$ cat src/rtl/piso_tx.sv
// Parallel-in/serial-out transmitter: accepts a WIDTH-bit word over valid/ready
// and shifts it out one bit per clock on sout/soutb, with gapless back-to-back words.
module piso_tx #(
    parameter int unsigned WIDTH     = 8,
    parameter bit          LSB_FIRST = 1'b1
) (
    input  logic             clk,
    input  logic             res,
    input  logic             load_valid,
    output logic             load_ready,
    input  logic [WIDTH-1:0] din,
    output logic             sout,
    output logic             soutb,
    output logic             frame,
    output logic             done
);

    localparam int unsigned CW = $clog2(WIDTH);

    typedef enum logic {
        S_IDLE,
        S_SHIFT
    } state_t;

    state_t           r_state;
    state_t           w_state_nxt;
    logic [CW-1:0]    r_cnt;
    logic [CW-1:0]    w_cnt_nxt;
    logic [WIDTH-1:0] r_shift;
    logic [WIDTH-1:0] w_shift_nxt;
    logic             r_sout;
    logic             w_sout_nxt;
    logic             r_soutb;
    logic             r_frame;
    logic             w_frame_nxt;
    logic             r_done;
    logic             w_done_nxt;
    logic             w_last;
    logic             w_accept;

    assign w_last     = (r_state == S_SHIFT) && (r_cnt == '0);
    assign load_ready = ~res & ((r_state == S_IDLE) | w_last);
    assign w_accept   = load_valid & load_ready;

    // r_shift holds the bits not yet presented, aligned so the next one sits at the output end
    always_comb begin
        w_state_nxt = r_state;
        w_cnt_nxt   = r_cnt;
        w_shift_nxt = r_shift;
        w_sout_nxt  = r_sout;
        w_frame_nxt = r_frame;
        w_done_nxt  = 1'b0;

        case (r_state)
            S_IDLE: begin
                w_sout_nxt  = 1'b0;
                w_frame_nxt = 1'b0;
            end
            S_SHIFT: begin
                if (r_cnt != '0) begin
                    w_cnt_nxt = r_cnt - CW'(1);
                    if (LSB_FIRST) begin
                        w_sout_nxt  = r_shift[0];
                        w_shift_nxt = r_shift >> 1;
                    end else begin
                        w_sout_nxt  = r_shift[WIDTH-1];
                        w_shift_nxt = r_shift << 1;
                    end
                end else begin
                    w_done_nxt  = 1'b1;
                    w_state_nxt = S_IDLE;
                    w_sout_nxt  = 1'b0;
                    w_frame_nxt = 1'b0;
                    w_shift_nxt = '0;
                end
            end
            default: begin
                w_state_nxt = S_IDLE;
            end
        endcase

        // An accept overrides the shift/idle path; done from a finishing word is kept
        if (w_accept) begin
            w_state_nxt = S_SHIFT;
            w_cnt_nxt   = CW'(WIDTH - 1);
            w_frame_nxt = 1'b1;
            if (LSB_FIRST) begin
                w_sout_nxt  = din[0];
                w_shift_nxt = din >> 1;
            end else begin
                w_sout_nxt  = din[WIDTH-1];
                w_shift_nxt = din << 1;
            end
        end
    end

    always_ff @(posedge clk) begin
        if (res) begin
            r_state <= S_IDLE;
            r_cnt   <= '0;
            r_shift <= '0;
            r_sout  <= 1'b0;
            r_soutb <= 1'b1;
            r_frame <= 1'b0;
            r_done  <= 1'b0;
        end else begin
            r_state <= w_state_nxt;
            r_cnt   <= w_cnt_nxt;
            r_shift <= w_shift_nxt;
            r_sout  <= w_sout_nxt;
            r_soutb <= ~w_sout_nxt;
            r_frame <= w_frame_nxt;
            r_done  <= w_done_nxt;
        end
    end

    assign sout  = r_sout;
    assign soutb = r_soutb;
    assign frame = r_frame;
    assign done  = r_done;

endmodule

$ cat config.mk
export PLATFORM = ihp-sg13g2
export DESIGN_NAME = piso_tx
export DESIGN_NICKNAME = d
export VERILOG_FILES = /design/src/rtl/piso_tx.sv
export SDC_FILE = /design/constraint.sdc
export NUM_CORES = 1
export LEC_CHECK = 0
export CAP_MARGIN = 20
export CORE_AREA = 18 18 81 84
export DETAILED_ROUTE_END_ITERATION = 8
export DIE_AREA = 0 0 99 102
export DONT_BUFFER_PORTS = 1
export PLACE_DENSITY = 0.61
export SLEW_MARGIN = 20
export SYNTH_ARGS = -nofsm -noshare
export SYNTH_HDL_FRONTEND = slang
export SYNTH_SLANG_ARGS = --single-unit
export TNS_END_PERCENT = 1
$ cat constraint.sdc
create_clock -name clk -period 1.3 [get_ports clk]
set_clock_uncertainty 0.2 [all_clocks]
set_input_delay 0.195 -clock clk [delete_from_list [all_inputs] [get_ports clk]]
set_output_delay 0.195 -clock clk [all_outputs]
set_load 0.01 [all_outputs]
Word-level counts from Yosys, hierarchy flattened --
Cells that the tools add are included.
Storage, ports and cells: flip-flop bits (word level) 15, input port bits 11, output and inout bits 5, logic and storage cells 38
Operators by class: add/sub/neg operators 1, equality and inequality tests 1, mux-type cells 16, bitwise gates (word level) 6, reduce and logical (&&, ||, !) cells 7
Operators by type and width (count):
- $mux W7 | 2
- $mux W3 | 3
- $mux W1 | 8
- $mux W6 | 1
- $pmux W1 S2 | 2
- $reduce_bool A2 Y1 | 2
- $logic_not A3 Y1 | 1
- $ne A3 B3 Y1 const B | 1
- $not A1 Y1 | 3
- $reduce_bool A3 Y1 | 1
- $sub A3 B1 Y3 const B | 1
- $and A1 B1 Y1 | 2
- $reduce_and A2 Y1 | 1
- $reduce_or A2 Y1 | 1
- $logic_and A1 B1 Y1 | 1
- $or A1 B1 Y1 | 1

Longest topological paths before layout --
Gate-level depths: netlist of the first run.
word-level depth 7, mapped depth 4, depth with buffers taken out 3

Least setup slack after synthesis of the first run --
OpenSTA, ideal clock, no wires.
kind register to register, from register r_cnt[0], to register r_shift[3], library setup time 126 ps, arrival time 679 ps, required time 974 ps, slack 296 ps, stages on the path, launching flop included 5, buffers on the path 1, period minus slack after synthesis 1004 ps, cell sequence dfrbpq_1 > or3_1 > buf_4 > a221oi_1 > nor3_1
On the way: cells in the longest elaborated chain, start to end 6, elaborated cells on any way between the ends 10, classes of those cells mux: 3; bitwise: 3; reduce/logical: 4
Ends and longest elaborated chain:
- start: declaration | RTL line 27 | logic [CW-1:0] r_cnt;
- start signal: assignment | RTL line 108 | r_cnt <= w_cnt_nxt;
- $logic_not A3 Y1 | RTL line 41 | assign w_last = (r_state == S_SHIFT) && (r_cnt == '0);
- $logic_and A1 B1 Y1 | RTL line 41
- $or A1 B1 Y1 | RTL line 42 | assign load_ready = ~res & ((r_state == S_IDLE) | w_last);
- $and A1 B1 Y1 | RTL line 42
- $and A1 B1 Y1 | RTL line 43 | assign w_accept = load_valid & load_ready;
- $mux W7 / $reduce_bool A2 Y1 (equally long branches)
- end signal: assignment | RTL line 109 | r_shift <= w_shift_nxt;
- end: declaration | RTL line 29 | logic [WIDTH-1:0] r_shift;
Several ways; a longest one is shown, not always the timed one. The select of a mux whose other input is x is not followed. A chain may end at the register's enable or synchronous reset.

Final worst setup path of the first run --
from register r_cnt[1], to output port load_ready
On the way: cells in the longest elaborated chain, start to end 4
Ends and longest elaborated chain:
- $logic_not A3 Y1 | RTL line 41
- $logic_and A1 B1 Y1 | RTL line 41
- $or A1 B1 Y1 | RTL line 42
- $and A1 B1 Y1 | RTL line 42
- end: declaration | RTL line 10 | output logic load_ready,
No other way between the ends.

==> summary.md, run 1 <==
| Metric | Value |
|---|---|
| First-pass iteration count of the detailed router | 4 |
| Total count of max-transition violations in the final report | 0 |
| Synth Instances | 76 |
| Area occupied by registers | 735 um^2 |
| Global placement routability congestion | 0.475 |
| Category of cells accounting for the largest share of critical-path delay | flip-flops |
| Clock buffers created by TritonCTS | 5 |
| Root Buffer Master | sg13g2_buf_2 |
| Status | finished, final reports clean |
| Area growth from synthesis to layout | 14.7% |
| Number of antenna cells inserted | 0 |
| Worst Hold Class | in2reg |
| Via-to-Cell Ratio | 5.95 |
| Max cap viols | 0 |
| Sum of negative setup slack | 0 ns |
| Pin slew with the least headroom to its limit | 0.222 ns |
| Length of routed Metal4 wiring | 47 um |
| Arrival time at the worst endpoint | 0.82 ns |
| Core Box Area | 4010 um^2 |
| Area fraction in and, or, nand and nor cells after synthesis | 21.5% |
| Combinational family with the most area after synthesis | simple AND/OR/NAND/NOR gates |
| Post-CTS repair timing setup buffer count | 0 |
| Overflow after GRT | 0 |
| Post-layout power | 963 uW |
| Maximum number of pins on one net before global-route repair | 16 |
| Total number of clock tree sinks | 15 |
| Post-Syn Area | 1360 um^2 |
| Cell variety after synth | 20 |
| Filler-free cell count of the finished design | 102 |
| RSZ-0062 raised after global routing | no |
| Number of port buffers | 0 |
| Number of buffers between clock root and the deepest sink | 2 |
| Relative slew slack | 91.1% |
| Share of power burned in the clock network | 18.8% |
| Top Ports | 16 |
| Routed wire length on Metal3 | 1160 um |
| Depth of the worst register-to-register path | 4 |
| Post-synthesis compound-gate area fraction | 16.2% |
| Pwr/cell area | 618 nW/um^2 |
| Maximum operating frequency | 0.821 GHz |
| Area occupied by multi-input gates | 544 um^2 |
| Layout Nets | 114 |
| Via count of the first global-routing pass | 619 |
| CP endpoint kind | output pin |
| Share of final-layout standard cells stronger than drive strength 1 | 5.88% |
| Number of hold-slack violations in the final timing report | 0 |
| Number of antenna violations at the first check in global routing | 0 |
| Worst path buffer plus inverter count | 0 |
| Critical path fanouts, max | 6 |
| Placed instance count | 91 |
| Max-fanout violation count | 0 |
| DRT Wirelength | 2350 um |
| Path length in cells of the critical path | 2 |
| CP max-delay cell | sg13g2_dfrbpq_1 |
| Slowest stage delay, CP | 0.24 ns |
| Combinational Power Share | 10.6% |
| Mean post-synth cell area | 17.9 um^2 |
| Clock latency at the later pin of the worst-skew pair | 0.18 ns |
| Metal2 wire length | 1140 um |
| Worst Hold Slack | 0.00587 ns |
| Number of setup violations in the final report | 0 |
| Number of register bits inferred by synthesis | 15 |
| Internal power | 784 uW |
| Final core utilization | 38.8% |
| Final critical delay including setup and external delays | 1.22 ns |
| Avg WL per Cell | 23.0 um |
| Register clock-pin slew on the reported worst setup and hold paths | 0.05 ns |
| Period utilization | 93.7% |
| Total global routing track utilization | 3.70% |
| Switch Pwr | 179 uW |
| CP Launch Type | flip-flop |
| Leading cell types in the layout, fill and taps excluded | sg13g2_nor3_1 (15), sg13g2_dfrbpq_1 (15), sg13g2_tiehi (15) |
| Initial core utilization | 33.8% |
| Kind of critical path | reg2out |
| Proportion of power drawn by flip-flops and latches | 70.7% |
| TritonCTS clock tree | built |
| IR Drop Worst-Case VDD | 2810 uV |
| # DRC | 0 |
| Height of the die | 102 um |
| Register-to-register setup slack | 0.11 ns |
| Data required time at the worst endpoint | 0.90 ns |
| Post-detailed-route count of antenna-violating nets | 0 |
| Area of the die | 10100 um^2 |
| FP Rows | 17 |
| Die X-Extent | 99 um |
| Yosys synthesis warning count | 1 |
| Fraction of the yosys area taken by sequential cells | 54.1% |
| Count of routing violations after the opening detailed-route iteration | 48 |
| Switching portion of total power | 18.6% |
| Vias after detailed routing | 607 |
| HPWL after detailed placement | 1700 um |
| Number of well taps | 0 |
| Filler Cells Inserted | 268 |
| Uppermost layer routed | Metal4 |
| Share of synthesized area spent on multiplexers | 1.34% |
| Global-route wire length before repair | 3910 um |
| Cell depth of the worst hold path | 3 |
| CP Cell Sequence | or3_1 -> a21oi_1 |
| H-tree levels | 2 |
| Synthesized-area fraction occupied by xor and xnor cells | 1.07% |
| Leakage power | 0.156 uW |
Yosys cell counts, drive strengths merged:
cell	instances	share of area [%]
nand3	2	1.3
nand2	1	0.53
inv	2	0.80
a221oi	7	7.5
dfrbpq	15	54
mux2	1	1.3
a21o	2	1.9
xor2	1	1.1
buf	5	4.4
a21oi	6	4.0
nor2	4	2.1
a22oi	1	0.80
nor3	16	11
and2	8	5.3
tiehi	1	0.53
or3	1	0.94
o21ai	3	2.0
routing by layer:
metal / track usage (%) / vias up
Metal4: 0 / 0
Metal3: 5.95 / 11
Metal2: 9.17 / 269
Metal5: 0 / -
Metal1: - / 327
registers in the layout, indices dropped and copies added (netlist names):
register  cells
r_shift       7
r_cnt         3
done          1
frame         1
r_state       1
sout          1
soutb         1
worst paths after layout:
path / start / endpoint
min: load_valid / r_shift[2]
max: r_cnt[1] / load_ready
max reg2reg: r_cnt[1] / r_shift[5]
min reg2reg: r_shift[0] / sout
worst min-delay path, cell delays in order:
cell,delay (ns)
sg13g2_and2_1,0.05
sg13g2_a221oi_1,0.06
sg13g2_nor3_1,0.05
stage by stage:
step	worst slack [ns]	cell area [um^2]
after global routing	0.0282	1560
after floorplan	0.296	1460
after CTS	0.0778	1530
after global placement	0.168	1440
after detailed placement	0.136	1440
final	0.0823	1560
power groups by stage:
stage / clock (uW) / sequential [uW] / combinational (uW)
floorplan: 0 / 685 / 79.7
global placement: 0 / 687 / 86.6
detailed placement: 0 / 689 / 88.8
CTS: 189 / 680 / 97.8
global route: 211 / 681 / 116
finish: 181 / 680 / 102
cells by family (layout without fill, tap and decap cells):
| group | after synthesis | count (layout) |
|---|---|---|
| mux | 1 | 1 |
| flops | 15 | 15 |
| xor+xnor | 1 | 1 |
| buf+inv | 7 | 19 |
| other cells | 1 | 15 |
| simple gates | 32 | 32 |
| compound gates | 19 | 19 |
final cells by class:
class | instances | area share, %
Clock buffer | 5 | 2.91
Clock inverter | 1 | 0.350
Multi-Input combinational cell | 53 | 35.0
Sequential cell | 15 | 47.2
Inverter | 2 | 0.699
Timing Repair Buffer | 11 | 6.88
Tie cell | 15 | 6.99
timing repair:
action | 4_1_cts | 5_1_grt
hold buffers | 2 | 1
hold endpoints to repair | 15 | 1
gates resized for setup | 0 | 0
No activity file was read; power rests on OpenSTA's default activity.
==> run 2: changes to the inputs <==
clock period = 1.35 ns   (was 1.3 ns; I/O delays follow)
==> summary.md, run 2 (synthesized netlist as in run 1, its figures left out) <==
| Metric | Value |
|---|---|
| Relative slew slack | 91.0% (-0.11 points) |
| Data required time at the worst endpoint | 0.95 ns (+0.05 ns) |
| Length of routed Metal4 wiring | 31 um (-34%) |
| Total count of max-transition violations in the final report | 0 (unchanged) |
| H-tree levels | 2 (unchanged) |
| Clock buffers created by TritonCTS | 5 (unchanged) |
| Clock latency at the later pin of the worst-skew pair | 0.18 ns (about the same) |
| Switching portion of total power | 18.1% (-0.43 points) |
| Top Ports | 16 (unchanged) |
| DRT Wirelength | 2270 um (-3.1%) |
| Number of port buffers | 0 (unchanged) |
| Register with the most flip-flops | r_shift |
| Overflow after GRT | 0 (unchanged) |
| Routed wire length on Metal3 | 1110 um (-3.6%) |
| Global placement routability congestion | 0.471 (-0.70%) |
| Proportion of power drawn by flip-flops and latches | 71.6% (+0.9 points) |
| Share of final-layout standard cells stronger than drive strength 1 | 6.00% (+0.12 points) |
| Core Box Area | 4010 um^2 (unchanged) |
| Category of cells accounting for the largest share of critical-path delay | flip-flops |
| Critical path fanouts, max | 7 (+1) |
| Hold Path Origin | load_valid |
| Pwr/cell area | 600 nW/um^2 (-3.0%) |
| Status | finished, final reports clean |
| CP Cell Sequence | or3_1 -> a21oi_1 |
| Placed instance count | 90 (-1.1%) |
| Internal power | 752 uW (-4.0%) |
| Avg WL per Cell | 22.7 um (-1.1%) |
| Number of antenna cells inserted | 0 (unchanged) |
| Area after detailed placement | 1440 um^2 (-0.50%) |
| CP max-delay cell | sg13g2_dfrbpq_1 |
| Total number of clock tree sinks | 15 (unchanged) |
| # DRC | 0 (unchanged) |
| Leading cell types in the layout, fill and taps excluded | sg13g2_nor3_1 (15), sg13g2_dfrbpq_1 (15), sg13g2_tiehi (15) |
| Initial core utilization | 33.8% (unchanged) |
| Post-CTS repair timing setup buffer count | 0 (unchanged) |
| Final critical delay including setup and external delays | 1.23 ns |
| Sum of negative setup slack | 0 ns (unchanged) |
| Maximum number of pins on one net before global-route repair | 16 (unchanged) |
| Number of setup violations in the final report | 0 (unchanged) |
| Total global routing track utilization | 3.61% (-0.094 points) |
| First-pass iteration count of the detailed router | 4 (unchanged) |
| Max-fanout violation count | 0 (unchanged) |
| FP Rows | 17 (unchanged) |
| RSZ-0062 raised after global routing | no |
| Leakage power | 0.158 uW (+1.4%) |
| CP endpoint kind | output pin |
| Root Buffer Master | sg13g2_buf_2 |
| Share of power burned in the clock network | 18.5% (-0.3 points) |
| Number of antenna violations at the first check in global routing | 0 (unchanged) |
| Slowest stage delay, CP | 0.24 ns (about the same) |
| Worst path buffer plus inverter count | 0 (unchanged) |
| Number of hold-slack violations in the final timing report | 0 (unchanged) |
| Global-route wire length before repair | 3840 um (-1.8%) |
| Metal2 wire length | 1130 um (-1.2%) |
| Post-detailed-route count of antenna-violating nets | 0 (unchanged) |
| Kind of critical path | reg2out |
| Post-layout instance area | 1530 um^2 (-1.5%) |
| Arrival time at the worst endpoint | 0.83 ns (about the same) |
| Worst reg2reg startpoint | r_cnt[0] |
| Number of buffers between clock root and the deepest sink | 2 (unchanged) |
| Layout Nets | 112 (-1.8%) |
| Height of the die | 102 um (unchanged) |
| Switch Pwr | 167 uW (-6.7%) |
| Period utilization | 91.3% |
| HPWL after detailed placement | 1640 um (-3.3%) |
| Worst Hold Slack | 0.0117 ns (+0.00588 ns) |
| Maximum operating frequency | 0.811 GHz |
| Via count of the first global-routing pass | 614 (-0.81%) |
| IR Drop Worst-Case VDD | 2200 uV (-22%) |
| Die X-Extent | 99 um (unchanged) |
| Pin slew with the least headroom to its limit | 0.225 ns (+0.00271 ns) |
| Number of well taps | 0 (unchanged) |
| Worst Hold Class | in2reg |
| Area growth from synthesis to layout | 13.0% |
| TritonCTS clock tree | built |
| Register clock-pin slew on the reported worst setup and hold paths | 0.05 ns (about the same) |
| Filler-free cell count of the finished design | 100 (-2.0%) |
| CP Launch Type | flip-flop |
| Count of routing violations after the opening detailed-route iteration | 71 (+48%) |
| Top flop regs | r_shift x7, r_cnt x3 |
| Flip-flop count of the largest register, all copies and words added | 7 (unchanged) |
| Combinational Power Share | 9.9% (-0.7 points) |
| Vias after detailed routing | 591 (-2.6%) |
| Via-to-Cell Ratio | 5.91 (-0.69%) |
| Launch point of the worst path | r_cnt[0] |
| Area of the die | 10100 um^2 (unchanged) |
| Max cap viols | 0 (unchanged) |
[run 2: changes by cell type in the layout (fill, tap and decap cells not counted)]
| cell | previous run | this run |
|---|---|---|
| sg13g2_dlygate4sd3_1 | 3 | 2 |
| sg13g2_buf_1 | 8 | 7 |
[run 2: worst paths after layout]
kind                     end  slack, ns  cells after the start
setup / recovery  load_ready       0.12                      2
hold / removal    r_shift[3]       0.01                      3
setup reg to reg  r_shift[2]       0.16                      4
hold reg to reg         sout       0.12                      2
[run 2: through the flow]
stage               util [%]  power (uW)  setup WS (ns)
CTS                     37.9         925          0.112
global placement        35.8         744          0.205
global route            38.2         963         0.0522
floorplan                  -         736          0.346
finish                  38.2         919          0.117
detailed placement      35.8         747          0.182
[run 2: power by group through the flow]
stage	clock network [uW]	logic (uW)	registers, uW
floorplan	0	76.8	660
global placement	0	79.3	665
detailed placement	0	81.0	666
CTS	178	89.5	658
global route	198	105	660
finish	170	91.0	658
[run 2: layout make-up]
cell class              instances  area, um^2
clock buffers                   5        45.4
multi-input cells              53         544
fillers                       261        2480
flip-flops and latches         15         735
tie cells                      15         109
repair buffers                  9        83.5
clock inverters                 1        5.44
inverters                       2        10.9
[run 2: what timing repair did]
action / 4_1_cts / 5_1_grt
hold endpoints to repair: 15 / 0
gates resized for setup: 0 / 0
hold buffers: 2 / 0
[run 2: worst reg2reg max path, stage delays in order, from the launching register on]
cell and delay (ns):
sg13g2_dfrbpq_1 0.24, sg13g2_or3_1 0.24, sg13g2_buf_1 0.14, sg13g2_a221oi_1 0.18, sg13g2_nor3_1 0.07
[run 2: metal layers]
metal   global-route usage [%]  part of all wire [%]  up-vias
Metal1                       -                     -      322
Metal2                    8.60                    50      259
Metal3                    6.06                    49       10
Metal4                       0                   1.4        0
Metal5                       0                     0        -
==> run 3: changes to the inputs <==
ABC_AREA = 1   (was default)
==> summary.md, run 3 <==
| Metric | Value |
|---|---|
| Pwr/cell area | 549 nW/um^2 (-8.4%) |
| Number of setup violations in the final report | 0 (unchanged) |
| Top flop regs | r_shift x7, r_cnt x3 |
| Max cap viols | 0 (unchanged) |
| Sum of negative setup slack | 0 ns (unchanged) |
| Register with the most flip-flops | r_shift |
| Filler Cells Inserted | 267 (+2.3%) |
| Synth Instances | 87 (+14%) |
| Metal2 wire length | 1220 um (+7.8%) |
| Clock buffers created by TritonCTS | 5 (unchanged) |
| Area of the die | 10100 um^2 (unchanged) |
| Clock latency at the later pin of the worst-skew pair | 0.18 ns (about the same) |
| FP Rows | 17 (unchanged) |
| Core Box Area | 4010 um^2 (unchanged) |
| Total number of clock tree sinks | 15 (unchanged) |
| Count of routing violations after the opening detailed-route iteration | 41 (-42%) |
| Area share of the largest cell type after synthesis | 54.5% (+0.36 points) |
| Final critical delay including setup and external delays | 1.21 ns (-0.0186 ns) |
| Data required time at the worst endpoint | 0.95 ns (about the same) |
| Worst Hold Class | in2reg |
| Commonest cells in the netlist | sg13g2_nand2_1 (23), sg13g2_dfrbpq_1 (15), sg13g2_nor2b_1 (13) |
| Global placement routability congestion | 0.473 (+0.38%) |
| Initial core utilization | 33.6% (-0.23 points) |
| Length of routed Metal4 wiring | 33 um (+6.5%) |
| Height of the die | 102 um (unchanged) |
| Yosys synthesis warning count | 1 (unchanged) |
| Status | finished, final reports clean |
| Register clock-pin slew on the reported worst setup and hold paths | 0.05 ns (about the same) |
| Post-CTS repair timing setup buffer count | 0 (unchanged) |
| Via count of the first global-routing pass | 630 (+2.6%) |
| Maximum number of pins on one net before global-route repair | 9 (-7) |
| Pin slew with the least headroom to its limit | 0.288 ns (+0.0632 ns) |
| Share of final-layout standard cells stronger than drive strength 1 | 12.0% (+6.0 points) |
| CP Launch Type | flip-flop |
| Most common library cell in the layout ignoring fill and taps | sg13g2_nand2_1 |
| Critical path fanouts, max | 6 (-1) |
| Number of hold-slack violations in the final timing report | 0 (unchanged) |
| Top cells by area, synth | sg13g2_dfrbpq_1 (55%), sg13g2_nand2_1 (12%), sg13g2_nor2b_1 (8.7%) |
| Top flip-flop cell by instance count after synthesis | sg13g2_dfrbpq_1 |
| Number of antenna violations at the first check in global routing | 0 (unchanged) |
| Vias after detailed routing | 602 (+1.9%) |
| Top Ports | 16 (unchanged) |
| Root Buffer Master | sg13g2_buf_2 |
| Arrival time at the worst endpoint | 0.81 ns (-0.02 ns) |
| Number of port buffers | 0 (unchanged) |
| Cell variety after synth | 18 (-10%) |
| H-tree levels | 2 (unchanged) |
| Most frequently used cell type in the post-synthesis netlist | sg13g2_nand2_1 |
| DRT Wirelength | 2340 um (+2.9%) |
| Number of well taps | 0 (unchanged) |
| Leakage power | 0.153 uW (-3.2%) |
| Final core utilization | 40.6% (+2.4 points) |
| Number of register bits inferred by synthesis | 15 (unchanged) |
| Max-fanout violation count | 0 (unchanged) |
| Filler-free cell count of the finished design | 117 (+17%) |
| CP endpoint kind | output pin |
| Mean post-synth cell area | 15.5 um^2 (-13%) |
| Post-Syn Area | 1350 um^2 (-0.67%) |
| Area growth from synthesis to layout | 20.9% |
| IR Drop Worst-Case VDD | 3920 uV (+78%) |
| Number of buffers between clock root and the deepest sink | 2 (unchanged) |
| RSZ-0062 raised after global routing | no |
| Total count of max-transition violations in the final report | 0 (unchanged) |
| Total global routing track utilization | 3.80% (+0.19 points) |
| Period utilization | 89.9% (-1.4 points) |
| Overflow after GRT | 0 (unchanged) |
| Post-layout power | 895 uW (-2.7%) |
| # DRC | 0 (unchanged) |
| Fraction of the yosys area taken by sequential cells | 54.5% (+0.36 points) |
| Flip-flop count of the largest register, all copies and words added | 7 (unchanged) |
| Leading cell types in the layout, fill and taps excluded | sg13g2_nand2_1 (23), sg13g2_dfrbpq_1 (15), sg13g2_tiehi (15) |
| Post-Place Worst Slack | 0.211 ns (+0.0290 ns) |
| Post-detailed-route count of antenna-violating nets | 0 (unchanged) |
| Number of antenna cells inserted | 0 (unchanged) |
| Layout Nets | 129 (+15%) |
| HPWL after detailed placement | 1670 um (+2.0%) |
| Placed instance count | 104 (+16%) |
| Kind of critical path | reg2out |
| Die X-Extent | 99 um (unchanged) |
| TritonCTS clock tree | built |
| Relative slew slack | 88.5% (-2.5 points) |
| Cell type with the highest aggregate area in the netlist | sg13g2_dfrbpq_1 |
| Worst Setup Slack, final | 0.136 ns (+0.0186 ns) |
| Via-to-Cell Ratio | 5.15 (-13%) |
| Routed wire length on Metal3 | 1090 um (-2.2%) |
| Avg WL per Cell | 20.0 um (-12%) |
| Global-route wire length before repair | 4000 um (+4.1%) |
| Maximum operating frequency | 0.824 GHz (+1.5%) |
| First-pass iteration count of the detailed router | 4 (unchanged) |
## run 3: cell count changes after synthesis, sizes merged, moves of 7 or more
cell	change
nand2	+25
nor3	-14
nor2b	+13
and2	-8
a221oi	-7
inv	+7
## run 3: metal layers
layer   track usage, %  vias to the layer above  part of all wire (%)
Metal5               0                        -                     0
Metal4               0                        0                   1.4
Metal3            6.17                        5                    47
Metal2            9.31                      262                    52
Metal1               -                      335                     -
## run 3: path summary, 6_finish.rpt
| path | depth (start not counted) | from | to | slack [ns] |
|---|---|---|---|---|
| worst max-delay path | 5 | r_cnt[0] | load_ready | 0.14 |
| worst min-delay path | 4 | din[2] | r_shift[1] | 0.02 |
| worst max register to register | 7 | r_cnt[0] | frame | 0.17 |
| worst min register to register | 2 | r_cnt[2] | r_cnt[2] | 0.11 |
## run 3: report_power, final
group	switching, uW	internal (uW)	total [uW]
Sequential	10.8	626	637
Clock	99.0	75.3	174
Combinational	46.4	36.7	83.2
Total	156	738	895
## run 3: cell families (layout without fill, tap and decap cells)
family                 count (synthesis)  after routing  synth area share, %
flip-flops                            15             15                 54.5
buffers and inverters                 11             27                 5.79
AND/OR/NAND/NOR                       50             50                 31.8
AO/OA/AOI/OAI                         10             10                 7.40
other                                  1             15                0.538
## run 3: worst max-delay path, cell delays in order (launching register included)
cell	delay, ns
sg13g2_dfrbpq_1	0.22
sg13g2_nor2_2	0.09
sg13g2_nand2_2	0.06
sg13g2_nand2_2	0.06
sg13g2_inv_2	0.07
sg13g2_nor2_1	0.14
## run 3: repair_timing
item	in CTS	in global routing
hold buffers	7	0
gates resized for setup	0	0
hold endpoints to repair	8	0
## run 3: layout make-up
type / instances / area (um^2) / share of cell area [%]
Sequential cell: 15 / 735 / 45.1
Inverter: 9 / 56.2 / 3.45
Clock inverter: 1 / 5.44 / 0.334
Clock buffer: 5 / 45.4 / 2.78
Tie cell: 15 / 109 / 6.68
Multi-Input combinational cell: 60 / 528 / 32.4
Timing Repair Buffer: 12 / 151 / 9.24
## run 3: metrics by stage
step	hold slack (ns)	area, um^2
2_1_floorplan	0.0552	1450
3_3_place_gp	0.0639	1460
3_5_place_dp	0.0667	1460
4_1_cts	0.00697	1630
5_1_grt	0.0111	1630
6_report	0.0180	1630
